<file path="config.mk">
export PLATFORM = asap7
export DESIGN_NAME = jt51_eg_rd
export DESIGN_NICKNAME = d
export VERILOG_FILES = /design/src/rtl/jt51_eg_rd.sv
export SDC_FILE = /design/constraint.sdc
export NUM_CORES = 1
export LEC_CHECK = 0
export ABC_AREA = 1
export BUFFER_PORTS_ARGS = -buffer_cell BUFx2_ASAP7_75t_R
export CORE_MARGIN = 1
export CORE_UTILIZATION = 64
export CORNER = BC
export DETAILED_ROUTE_END_ITERATION = 10
export GPL_TIMING_DRIVEN = 0
export PLACE_DENSITY = 0.8
export SLEW_MARGIN = 20
export SYNTH_ARGS = -nofsm -noshare
export SYNTH_HDL_FRONTEND = slang
export SYNTH_SLANG_ARGS = --single-unit
</file>
<file path="constraint.sdc">
# times in ps, capacitances in fF
create_clock -name clk -period 509 [get_ports clk]
set_input_delay 101.8 -clock clk [delete_from_list [all_inputs] [get_ports clk]]
set_output_delay 101.8 -clock clk [all_outputs]
set_load 1 [all_outputs]
</file>
<file path="src/rtl/jt51_eg_rd.sv">
// Envelope attenuation read-back: captures the 32-slot multiplexed eg stream into value/peak
// stores, tracks frame silence and slot sync, and serves single-slot reads over a req/ack handshake.
//
//   state    | meaning
//   ST_IDLE  | waiting for rd_req; latches rd_slot on acceptance
//   ST_FETCH | one clk store read into the output registers
//   ST_ACK   | rd_ack high for one clk; peak of the read slot is reset
module jt51_eg_rd (
  input  logic       clk,
  input  logic       rst,
  input  logic       cen,
  input  logic       zero,
  input  logic [9:0] eg_in,
  input  logic       rd_req,
  input  logic [4:0] rd_slot,
  output logic       rd_ack,
  output logic [9:0] rd_data,
  output logic [9:0] rd_peak,
  output logic       synced,
  output logic       all_silent,
  output logic       sync_err
);

  typedef enum logic [1:0] {
    ST_IDLE  = 2'd0,
    ST_FETCH = 2'd1,
    ST_ACK   = 2'd2
  } rd_state_e;

  localparam logic [9:0] SILENT = 10'h3FF;

  // slot_q holds the slot of the most recent cen sample
  logic [4:0] slot_q, slot_d;
  logic [4:0] cur_slot;
  logic       synced_q, synced_d;
  logic       sync_err_q, sync_err_d;
  logic       frame_q, frame_d;
  logic       all_silent_q, all_silent_d;
  logic       cap_en, frame_end, resync, eg_silent;

  logic [9:0] val_q  [32];
  logic [9:0] peak_q [32];
  logic [9:0] peak_old, cap_peak;
  logic       peak_clr, collide;

  rd_state_e  state_q, state_d;
  logic [4:0] rd_slot_q, rd_slot_d;
  logic [9:0] rd_data_q, rd_data_d;
  logic [9:0] rd_peak_q, rd_peak_d;
  logic       accept, fetch;

  always_comb begin
    cur_slot   = zero ? 5'd0 : slot_q + 5'd1;
    cap_en     = cen & (synced_q | zero);
    frame_end  = cen & zero & synced_q;
    resync     = frame_end & (slot_q != 5'd31);
    eg_silent  = (eg_in == SILENT);
    slot_d     = cen ? cur_slot : slot_q;
    synced_d   = synced_q | (cen & zero);
    sync_err_d = sync_err_q | resync;
    frame_d    = frame_q;
    if (cap_en) frame_d = zero ? eg_silent : (frame_q & eg_silent);
    // a frame cut short by a resync never reaches all_silent
    all_silent_d = all_silent_q;
    if (frame_end && !resync) all_silent_d = frame_q;
  end

  always_ff @(posedge clk) begin
    if (rst) begin
      slot_q       <= 5'd0;
      synced_q     <= 1'b0;
      sync_err_q   <= 1'b0;
      frame_q      <= 1'b1;
      all_silent_q <= 1'b1;
    end else begin
      slot_q       <= slot_d;
      synced_q     <= synced_d;
      sync_err_q   <= sync_err_d;
      frame_q      <= frame_d;
      all_silent_q <= all_silent_d;
    end
  end

  // a capture landing on the slot being peak-reset stores the raw sample
  always_comb begin
    peak_old = peak_q[cur_slot];
    peak_clr = (state_q == ST_ACK);
    collide  = peak_clr & cap_en & (cur_slot == rd_slot_q);
    cap_peak = (collide || (eg_in < peak_old)) ? eg_in : peak_old;
  end

  always_ff @(posedge clk) begin
    if (rst) begin
      for (int i = 0; i < 32; i++) begin
        val_q[i]  <= SILENT;
        peak_q[i] <= SILENT;
      end
    end else begin
      if (peak_clr) peak_q[rd_slot_q] <= SILENT;
      if (cap_en) begin
        val_q[cur_slot]  <= eg_in;
        peak_q[cur_slot] <= cap_peak;
      end
    end
  end

  always_ff @(posedge clk) begin
    if (rst) state_q <= ST_IDLE;
    else     state_q <= state_d;
  end

  always_comb begin
    state_d = state_q;
    unique case (state_q)
      ST_IDLE:  if (rd_req) state_d = ST_FETCH;
      ST_FETCH: state_d = ST_ACK;
      ST_ACK:   state_d = ST_IDLE;
      default:  state_d = ST_IDLE;
    endcase
  end

  always_comb begin
    accept = (state_q == ST_IDLE) & rd_req;
    fetch  = (state_q == ST_FETCH);
    rd_ack = (state_q == ST_ACK);
  end

  // the store read sees contents before any capture on the same edge
  always_comb begin
    rd_slot_d = accept ? rd_slot : rd_slot_q;
    rd_data_d = fetch ? val_q[rd_slot_q]  : rd_data_q;
    rd_peak_d = fetch ? peak_q[rd_slot_q] : rd_peak_q;
  end

  always_ff @(posedge clk) begin
    if (rst) begin
      rd_slot_q <= 5'd0;
      rd_data_q <= SILENT;
      rd_peak_q <= SILENT;
    end else begin
      rd_slot_q <= rd_slot_d;
      rd_data_q <= rd_data_d;
      rd_peak_q <= rd_peak_d;
    end
  end

  assign rd_data    = rd_data_q;
  assign rd_peak    = rd_peak_q;
  assign synced     = synced_q;
  assign all_silent = all_silent_q;
  assign sync_err   = sync_err_q;

endmodule

</file>
==> run metrics, run 1 <==
status finished clean; Setup WS post-layout roughly 7.2 ps; minimum clock period 502 ps; VDD IR max 4.09 mV; WL M2 5260 um; Clk Latency, worst-skew pair 80 ps; Worst path depth 20; total gr overflow 0; Yosys warning total 1; Setup crit start kind register; Synth area leaders DFFHQNx1 37%, AOI21x1 9.8%, NOR2x1 9.0%; Yosys reg bits about 680; H-tree levels 2; CTS max path bufs 3; Initial Util 64.8%; Cells after Synth 4188; Die H 30.9 um; area fraction of the dominant cell type after synthesis 36.8%; Fin Setup TNS 0 ps; Total GRT Usage 20.8%; Top Ports between 40 and 50; total power draw 4.73 mW; GP Congestion 0.689; CTS Hold Bufs 0; post-DR wirelength/cell around 3.8 um; Final Util 67.9%; Synthesized Nets 4208; post-cts resize count 0; Nets 4279; cell taking the most area after synthesis DFFHQNx1; vias in the first global route roughly 34000; Area growth, synth to finish 4.75%; FMAX between 1500 and 2000 MHz; Slew HR a little over two thirds; final setup violation count 0; total die area 957 sq um; M3 WL 7470 um; Synth Cell Area 536 sq um; M4 WL post-DR 3840 um; Leak 359 nW; Tightest Pin Transition 96.5 ps; CTS tree done; root buffer cell BUFx8; share of layout cells above drive strength 1 19.0%; worst endpoint required time ~580 ps; HPWL after DPL 12500 um; antenna diode count 0; first drt pass iteration count 6; worst hold path type reg2reg; critical path's top delay family buffers and inverters; max-cap viol count 0; Synth cell types 32; final worst-path cycle share between 90% and 100%; worst setup path start slot_q[0]$_SDFFE_PP0P_; Final Hold Viols 0; most used cell, CP AOI21x1; Vias/cell 9.05; final WL about 17000 um; Setup CP Type reg2reg; DR vias 41200; # clock sinks 676; worst hold stages 1; DP Area 546 sq um; PwrDens 8420 nW/um^2; worst path cell trace INVx1, NOR2x1, BUFx2, BUFx2, BUFx2, NAND2x1, AOI21x1, OAI21x1, AOI21x1, OAI21x1, AOI21x1, NOR2x1, NOR2x1, NAND3x1, AOI21x1, OAI21x1, NAND2x1, NAND2x2, BUFx6f, AOI21x1; Max stage delay on crit path about 43 ps; R2R depth 20; post-CTS setup buffer count 0; CTS clk-pin slew, worst paths 14 ps; slowest cell on the critical path BUFx2; FP Rows around 110; CP arrival 570 ps; die width 30.9 um; CP endpoint kind register; CP Max Fanout 10; 1st-iter DRT viols 1099; Detail Route Antenna Nets 0; sequential area share after synthesis approximately 37%; Setup Slack @ Placement -34.2 ps; clk_skew 10.6 ps; Min-Delay Startpoint val_q[25][3]$_SDFFCE_PN1P_; Slew Limit Fails 0; # port buffers 33; # DRC 0; synthesized area per cell 0.128 sq um; r2r startpoint slot_q[0]$_SDFFE_PP0P_; RSZ-0062 raised after global routing false; first-pass GRT wire length 23400 um; worst path bufs/invs 5; Core ar. a little over 800 sq um; largest net degree at the start of global routing 26; Num CTS Buffers 36; final instance area 561 sq um
-- registers in the layout (all words and copies together), names as in the netlist --
| register | flops |
|---|---|
| state_q | 2 |
| all_silent | 1 |
| frame_q | 1 |
| rd_slot_q | 5 |
| sync_err | 1 |
| synced | 1 |
| peak_q | 320 |
| val_q | 320 |
| slot_q | 5 |
| rd_peak | 10 |
| rd_data | 10 |
-- layout by cell type (no fill, tap or decap), types with 96 or more instances in the layout --
cell and count:
OAI21x1 191, AOI22x1 262, AO22x1 177, DFFHQNx1 676
BUFx2 341, OA21x2 157, NAND2x1 227, AND2x2 96
AO221x1 97, NOR2x1 553, AOI21x1 452, INVx1 622
-- worst register-to-register path, stage by stage, from the launching register on --
cell	delay [ps]
DFFHQNx1	41
INVx1	33
NOR2x1	33
BUFx2	34
BUFx2	41
BUFx2	49
NAND2x1	18
AOI21x1	10
OAI21x1	13
AOI21x1	11
OAI21x1	17
AOI21x1	11
NOR2x1	11
NOR2x1	14
NAND3x1	13
AOI21x1	9
OAI21x1	43
NAND2x1	25
NAND2x2	27
BUFx6f	28
AOI21x1	15
-- cell type report --
class	instances	area (sq um)
Multi-Input combinational cell	2514	281
Fill cell	4478	265
Sequential cell	676	197
Buffer	371	30.3
Inverter	627	27.5
Clock buffer	55	13.8
Tap cell	266	7.76
Timing Repair Buffer	33	2.41
Clock inverter	9	1.46
-- stage by stage --
step                      hold WS, ps  std cells
final                            35.3       4551
after global routing             35.8       4551
after CTS                        35.6       4551
after detailed placement         35.4       4487
after global placement           35.0       4487
after floorplan                  34.4       4188
-- per-layer routing --
| layer | part of all wire [%] | track usage, % | vias up |
|---|---|---|---|
| M1 | - | - | 14200 |
| M2 | 31 | 48.0 | 22100 |
| M3 | 44 | 38.5 | 4484 |
| M4 | 22 | 12.2 | 446 |
| M5 | 3.0 | 3.81 | 38 |
| M6 | 0.33 | 0.110 | 2 |
| M7 | 0 | 0 | - |
-- cells in the mapped netlist (all sizes together) --
master,n
DFFHQN,676
INV,627
NOR2,556
AOI21,452
BUF,371
AOI22,262
NAND2,238
OAI21,191
AO22,177
OA21,157
AO221,97
AND2,96
OAI22,80
OA22,60
AO21,57
AND3,34
OR4,23
NAND3,12
NOR3,6
OA211,6
XOR2,6
AND5,1
AOI211,1
OR2,1
OR3,1
-- power by group --
part / internal [mW] / leakage [nW] / switching, mW
registers: 2.02 / 84.4 / 0.0135
logic: 0.381 / 260 / 0.780
clock network: 0.776 / 14.5 / 0.754
-- final timing paths --
path | endpoint | slack [ps]
setup / recovery | peak_q[4][2]$_SDFFCE_PN1P_ | 7
hold / removal | val_q[25][3]$_SDFFCE_PN1P_ | 35
setup reg to reg | peak_q[4][2]$_SDFFCE_PN1P_ | 7
hold reg to reg | val_q[25][3]$_SDFFCE_PN1P_ | 35
-- cell families (layout without fill, tap and decap cells) --
group                  Yosys count  count (layout)  share of synthesized area [%]
AO/OA/AOI/OAI                 1540            1540                           36.0
XOR/XNOR                         6               6                          0.180
AND/OR/NAND/NOR                968             968                           16.3
buffers and inverters          998            1095                           10.8
flip-flops                     676             676                           36.8
Note: power is estimated with default switching activity, not from simulation.
==> inputs of run 2 (changes only) <==
--- a/config.mk
+++ b/config.mk
@@ -7,6 +7,7 @@
 export LEC_CHECK = 0
 export ABC_AREA = 1
 export BUFFER_PORTS_ARGS = -buffer_cell BUFx2_ASAP7_75t_R
+export CORE_ASPECT_RATIO = 1.25
 export CORE_MARGIN = 1
 export CORE_UTILIZATION = 64
 export CORNER = BC
==> run 2 against run 1 <==
  * Setup slack improved by 0.71 ps
  * Worst hold slack worse by 0.098 ps
  * Power fell by 1.4%
  * Clock power fell by 4%
  * First-iteration DRC count decreased by 29%
  * Flip-flop and latch count unchanged
  * Maximum frequency grew 0.14%
  * Combinational power about the same
  * Sequential share of layout area is essentially flat
  * Non-clock buffer count is the same
==> run metrics, run 2 (synthesis gave the netlist of run 1 again) <==
total gr overflow 0 (unchanged); HPWL after DPL 12900 um (was 12500 um); total die area 958 sq um (was 957 sq um); Flop pwr share 43.6% (was 43.0%); Slew Limit Fails 0 (unchanged); RSZ-0062 raised after global routing false (unchanged); Slew HR 67.3% (was 69.8%); first drt pass iteration count 5 (was 6); worst endpoint required time 577 ps (about the same); Detail Route Antenna Nets 0 (unchanged); largest net degree at the start of global routing 28 (was 26); minimum clock period 501 ps (was 502 ps); vias in the first global route 35000 (was 34000); CP Max Fanout 10 (unchanged); first-pass GRT wire length 23700 um (was 23400 um); die width 27.9 um (was 30.9 um); status finished clean (unchanged); final setup violation count 0 (unchanged); most frequent cells in the layout 676 x DFFHQNx1, 622 x INVx1, 553 x NOR2x1 (unchanged); M2 Use GR 42.1% (was 48.0%); root buffer cell BUFx8 (unchanged); Total GRT Usage 21.3% (was 20.8%); CTS max path bufs 3 (unchanged); worst hold path type reg2reg (unchanged); CTS Hold Bufs 0 (unchanged); Area growth, synth to finish 4.74% (was 4.75%); final WL 17500 um (was 17100 um); VDD IR max 4.75 mV (was 4.09 mV); worst path cell trace INVx1, NOR2x1, BUFx2, BUFx2, BUFx2, NAND2x1, AOI21x1, OAI21x1, AOI21x1, OAI21x1, AOI21x1, NOR2x1, NOR2x1, NAND3x1, AOI21x1, OAI21x1, NAND2x1, NAND2x2, BUFx6f, AOI21x1 (unchanged); combinational share of power 24.9% (was 24.6%); most used routing layer M3 (was M2); Net Sw Frac 33.3% (was 32.7%); commonest non-fill, non-tap cell in the layout DFFHQNx1 (unchanged); total power draw 4.66 mW (was 4.73 mW); CP arrival 569 ps (was 570 ps); clk_skew 10.4 ps (was 10.6 ps); GRT M4 Usage 5.80% (was 12.2%); M3 Track Usage GR 44.9% (was 38.5%); Max stage delay on crit path 43 ps (about the same); most used cell, CP AOI21x1 (unchanged); GP Congestion 0.693 (was 0.689); # port buffers 33 (unchanged); Die H 34.4 um (was 30.9 um); final worst-path cycle share 98.4% (was 98.6%); PwrDens 8300 nW/um^2 (was 8420 nW/um^2); # DRC 0 (unchanged); antenna diode count 0 (unchanged); Setup Slack @ Placement -29.3 ps (was -34.2 ps); WHS 35.2 ps (was 35.3 ps); CP endpoint kind register (unchanged); net switching power 1.55 mW (about the same); Leak 358 nW (was 359 nW); max-cap viol count 0 (unchanged); biggest regs peak_q: 320 flops, val_q: 320 flops (unchanged); post-DR wirelength/cell 3.82 um (was 3.76 um); Initial Util 64.6% (was 64.8%); CTS clk-pin slew, worst paths 19 ps (was 14 ps); CTS tree done (unchanged); Fin Setup TNS 0 ps (unchanged); post-cts resize count 0 (unchanged); Clk Latency, worst-skew pair 78 ps (was 80 ps); FP Rows 119 (was 106); Vias/cell 9.03 (was 9.05); Final Util 67.7% (was 67.9%); Top Ports 44 (unchanged); Setup WS post-layout 7.95 ps (was 7.24 ps); clock network fraction of design power 31.5% (was 32.4%); Nets 4278 (was 4279); Tightest Pin Transition 105 ps (was 96.5 ps); FMAX 2000 MHz (was 1990 MHz); Core ar. 829 sq um (was 827 sq um); worst path bufs/invs 5 (unchanged); DR vias 41300 (was 41200); Pint 3.11 mW (was 3.18 mW); Setup CP Type reg2reg (unchanged); slowest cell on the critical path DFFHQNx1 (was BUFx2); Setup crit start kind register (unchanged); Final Hold Viols 0 (unchanged); Num CTS Buffers 35 (was 36); post-CTS setup buffer count 0 (unchanged); H-tree levels 2 (unchanged); 1st-iter DRT viols 778 (was 1099); share of layout cells above drive strength 1 18.9% (was 19.0%); critical path's top delay family buffers and inverters (unchanged); # clock sinks 676 (unchanged)
[run 2: cell count changes in the layout (fill, tap and decap cells not counted), moves of 3 or more]
cell,before,now
BUFx2,341,337
INVx6,0,3
INVx5,2,5
BUFx12,7,4
[run 2: power by group through the flow]
stage	clock [mW]	combinational, mW	sequential, mW
6_report	1.47	1.16	2.03
5_1_grt	1.50	1.17	2.03
4_1_cts	1.45	1.13	2.04
3_5_place_dp	0	1.13	2.11
3_3_place_gp	0	1.13	2.11
2_1_floorplan	0	0.898	2.11
[run 2: worst reg2reg max path, stage by stage, from the launching register on]
cell	delay [ps]
DFFHQNx1	43
INVx1	35
NOR2x1	26
BUFx2	30
BUFx2	38
BUFx2	49
NAND2x1	23
AOI21x1	10
OAI21x1	15
AOI21x1	13
OAI21x1	15
AOI21x1	10
NOR2x1	11
NOR2x1	14
NAND3x1	13
AOI21x1	9
OAI21x1	43
NAND2x1	26
NAND2x2	27
BUFx6f	23
AOI21x1	20
[run 2: layer usage]
| layer | wire [um] | vias up |
|---|---|---|
| M2 | 4860 | 22600 |
| M6 | 14 | 6 |
| M5 | 1490 | 14 |
| M3 | 8690 | 3910 |
| M4 | 2430 | 677 |
| M1 | - | 14100 |
| M7 | 32 | - |
[run 2: metrics by stage]
stage / instances / instance area [sq um]
4_1_cts: 4579 / 561
3_3_place_gp: 4519 / 547
3_5_place_dp: 4519 / 547
5_1_grt: 4579 / 561
6_report: 4579 / 561
2_1_floorplan: 4188 / 536
[run 2: path summary, 6_finish.rpt]
kind	from	end	slack, ps	depth (start not counted)
worst min-delay path	val_q[8][1]$_SDFFCE_PN1P_	val_q[8][1]$_SDFFCE_PN1P_	35	1
worst min register to register	val_q[8][1]$_SDFFCE_PN1P_	val_q[8][1]$_SDFFCE_PN1P_	35	1
worst max register to register	slot_q[0]$_SDFFE_PP0P_	peak_q[22][2]$_SDFFCE_PN1P_	8	20
worst max-delay path	slot_q[0]$_SDFFE_PP0P_	peak_q[22][2]$_SDFFCE_PN1P_	8	20
[run 2: area by class of cell]
type                            count  area [sq um]
Multi-Input combinational cell   2514           281
Sequential cell                   676           197
Clock buffer                       46          12.4
Inverter                          627          27.5
Timing Repair Buffer               33          2.41
Buffer                            371          30.3
Fill cell                        4583           268
Tap cell                          298          8.69
Clock inverter                     14          1.91
==> inputs of run 3 (changes only) <==
--- a/config.mk
+++ b/config.mk
@@ -9,11 +9,11 @@
 export BUFFER_PORTS_ARGS = -buffer_cell BUFx2_ASAP7_75t_R
 export CORE_ASPECT_RATIO = 1.25
 export CORE_MARGIN = 1
-export CORE_UTILIZATION = 64
+export CORE_UTILIZATION = 68
 export CORNER = BC
 export DETAILED_ROUTE_END_ITERATION = 10
 export GPL_TIMING_DRIVEN = 0
-export PLACE_DENSITY = 0.8
+export PLACE_DENSITY = 0.84
 export SLEW_MARGIN = 20
 export SYNTH_ARGS = -nofsm -noshare
 export SYNTH_HDL_FRONTEND = slang
==> constraint.sdc (replaced) <==
# times in ps, capacitances in fF
create_clock -name clk -period 600 [get_ports clk]
set_input_delay 120 -clock clk [delete_from_list [all_inputs] [get_ports clk]]
set_output_delay 120 -clock clk [all_outputs]
set_load 1 [all_outputs]
==> run 3 against run 2 <==
  * Sequential power shrank 15%
  * Power shrank 13%
  * Worst hold slack gained 0.23 ps
  * Register-to-register slack gained 100 ps
  * Global-route usage grew 0.93 points
  * Critical path depth grew 1
  * Sequential share of layout area is essentially flat
  * Non-clock buffer count is the same
  * Via count grew 0.19%
  * Die area shrank 5.5%
  * Wire length shrank 1.5%
  * Critical path type is now in2reg
  * Highest routed layer unchanged
==> run metrics, run 3 (synthesis gave the netlist of run 1 again) <==
Final Hold Viols 0 (unchanged); post-CTS setup buffer count 0 (unchanged); r2r startpoint slot_q[0]$_SDFFE_PP0P_ (unchanged); critical path's top delay family buffers and inverters (unchanged); DR vias 41400 (was 41300); Final Util 72.1% (was 67.7%); Top Ports 44 (unchanged); reg-to-reg slack, setup 111 ps (was 8 ps); CP arrival 565 ps (was 569 ps); share of layout cells above drive strength 1 19.0% (was 18.9%); R2R depth 20 (unchanged); Area growth, synth to finish 4.62% (was 4.74%); R2R Path End peak_q[9][7]$_SDFFCE_PN1P_ (was peak_q[22][2]$_SDFFCE_PN1P_); # clock sinks 676 (unchanged); Slew Limit Fails 0 (unchanged); CTS Hold Bufs 0 (unchanged); M3 Track Usage GR 47.1% (was 44.9%); combinational share of power 24.4% (was 24.9%); RSZ-0062 raised after global routing false (unchanged); net switching power 1.31 mW (was 1.55 mW); Clk Latency, worst-skew pair 82 ps (was 78 ps); Leak 360 nW (was 358 nW); status finished clean (unchanged); HPWL after DPL 12600 um (was 12900 um); Initial Util 68.9% (was 64.6%); minimum clock period 496 ps; clk_skew 12.7 ps (was 10.4 ps); 1st-iter DRT viols 913 (was 778); CTS clk-pin slew, worst paths 14 ps (was 19 ps); Setup Slack @ Placement 45.9 ps (was -29.3 ps); die width 27.1 um (was 27.9 um); Flop pwr share 42.7% (was 43.6%); Total GRT Usage 22.3% (was 21.3%); total die area 905 sq um (was 958 sq um); # port buffers 33 (unchanged); final setup violation count 0 (unchanged); vias in the first global route 35200 (was 35000); commonest non-fill, non-tap cell in the layout DFFHQNx1 (unchanged); post-route insts no fill 4515 (was 4579); FP Rows 115 (was 119); CTS max path bufs 3 (unchanged); hold endpoint val_q[8][1]$_SDFFCE_PN1P_ (unchanged); total gr overflow 0 (unchanged); CTS tree done (unchanged); worst endpoint required time 668 ps (was 577 ps); clock network fraction of design power 32.9% (was 31.5%); Net Sw Frac 32.5% (was 33.3%); most frequent cells in the layout 676 x DFFHQNx1, 622 x INVx1, 553 x NOR2x1 (unchanged); Num CTS Buffers 35 (unchanged); PwrDens 7200 nW/um^2 (was 8300 nW/um^2); H-tree levels 2 (unchanged); Nets 4278 (unchanged); final worst-path cycle share 82.7%; Detail Route Antenna Nets 0 (unchanged); post-DR wirelength/cell 3.82 um (about the same); GRT M4 Usage 6.42% (was 5.80%); GP Congestion 0.706 (was 0.693); placed insts 4451 (was 4519); Core ar. 778 sq um (was 829 sq um); largest net degree at the start of global routing 28 (unchanged); Die H 33.4 um (was 34.4 um); Min-Delay Startpoint val_q[8][1]$_SDFFCE_PN1P_ (unchanged); worst hold stages 1 (unchanged); max-cap viol count 0 (unchanged); first drt pass iteration count 9 (was 5); M2 Use GR 43.4% (was 42.1%); FMAX between 2000 and 2500 MHz; Tightest Pin Transition 95.6 ps (was 105 ps); Pint 2.72 mW (was 3.11 mW); Setup WS post-layout 104 ps (was 7.95 ps); Setup crit start kind primary input (was register); Fin Setup TNS 0 ps (unchanged); # DRC 0 (unchanged); VDD IR max 3.12 mV (was 4.75 mV); final WL 17200 um (was 17500 um); DP Area 545 sq um (was 547 sq um); worst path cell trace BUFx3, INVx2, OAI21x1, NOR2x1, INVx2, BUFx3, BUFx2, NOR2x1, OAI21x1, AOI21x1, OAI21x1, AOI21x1, NOR2x1, NOR2x1, NAND3x1, AOI21x1, OAI21x1, NAND2x1, NAND2x2, BUFx6f, AOI21x1 (was INVx1, NOR2x1, BUFx2, BUFx2, BUFx2, NAND2x1, AOI21x1, OAI21x1, AOI21x1, OAI21x1, AOI21x1, NOR2x1, NOR2x1, NAND3x1, AOI21x1, OAI21x1, NAND2x1, NAND2x2, BUFx6f, AOI21x1); first-pass GRT wire length 23400 um (was 23700 um); worst hold path type reg2reg (unchanged); Max stage delay on crit path 41 ps (was 43 ps); slowest cell on the critical path BUFx2 (was DFFHQNx1); biggest regs peak_q: 320 flops, val_q: 320 flops (unchanged); final instance area 561 sq um (about the same); most used routing layer M3 (unchanged); CP Max Fanout 10 (unchanged); Slew HR 70.1% (was 67.3%); CP endpoint kind register (unchanged); Vias/cell 9.17 (was 9.03); root buffer cell BUFx8 (unchanged); post-cts resize count 0 (unchanged); worst path bufs/invs 6 (was 5); Setup CP Type in2reg (was reg2reg); antenna diode count 0 (unchanged)
-- run 3: per-stage QoR --
stage	total power, mW	hold WS, ps
6_report	4.04	35.4
5_1_grt	4.06	36.0
4_1_cts	3.99	35.6
3_5_place_dp	2.74	35.4
3_3_place_gp	2.74	34.9
2_1_floorplan	2.55	34.4
-- run 3: metal layers --
layer | part of all wire [%] | vias to the layer above | wire [um]
M1 | - | 14200 | -
M2 | 27 | 22300 | 4630
M3 | 49 | 4185 | 8520
M4 | 15 | 712 | 2550
M5 | 8.4 | 35 | 1450
M6 | 0.22 | 17 | 38
M7 | 0.28 | - | 49
-- run 3: cell type report --
class                      count  area [sq um]
inverter                     627          27.5
fill                        4105           217
sequential                   676           197
timing repair buffer          33          2.41
tap                          230          6.71
clock inverter                10          1.22
clock buffer                  54          14.4
buffer                       371          30.3
multi-input combinational   2514           281
-- run 3: worst max path at each step --
stage	from	endpoint	depth (start not counted)
after detailed placement	zero	peak_q[5][2]$_SDFFCE_PN1P_	20
after global routing	zero	peak_q[23][2]$_SDFFCE_PN1P_	21
final	zero	peak_q[9][7]$_SDFFCE_PN1P_	21
after global placement	zero	peak_q[8][2]$_SDFFCE_PN1P_	21
after CTS	zero	peak_q[8][2]$_SDFFCE_PN1P_	21
after floorplan	zero	peak_q[16][0]$_SDFFCE_PN1P_	19
-- run 3: power by group through the flow --
stage / Combinational, mW / Sequential (mW) / Clock (mW)
2_1_floorplan: 0.762 / 1.79 / 0
3_3_place_gp: 0.952 / 1.79 / 0
3_5_place_dp: 0.954 / 1.79 / 0
4_1_cts: 0.957 / 1.73 / 1.31
5_1_grt: 0.990 / 1.72 / 1.35
6_report: 0.986 / 1.72 / 1.33
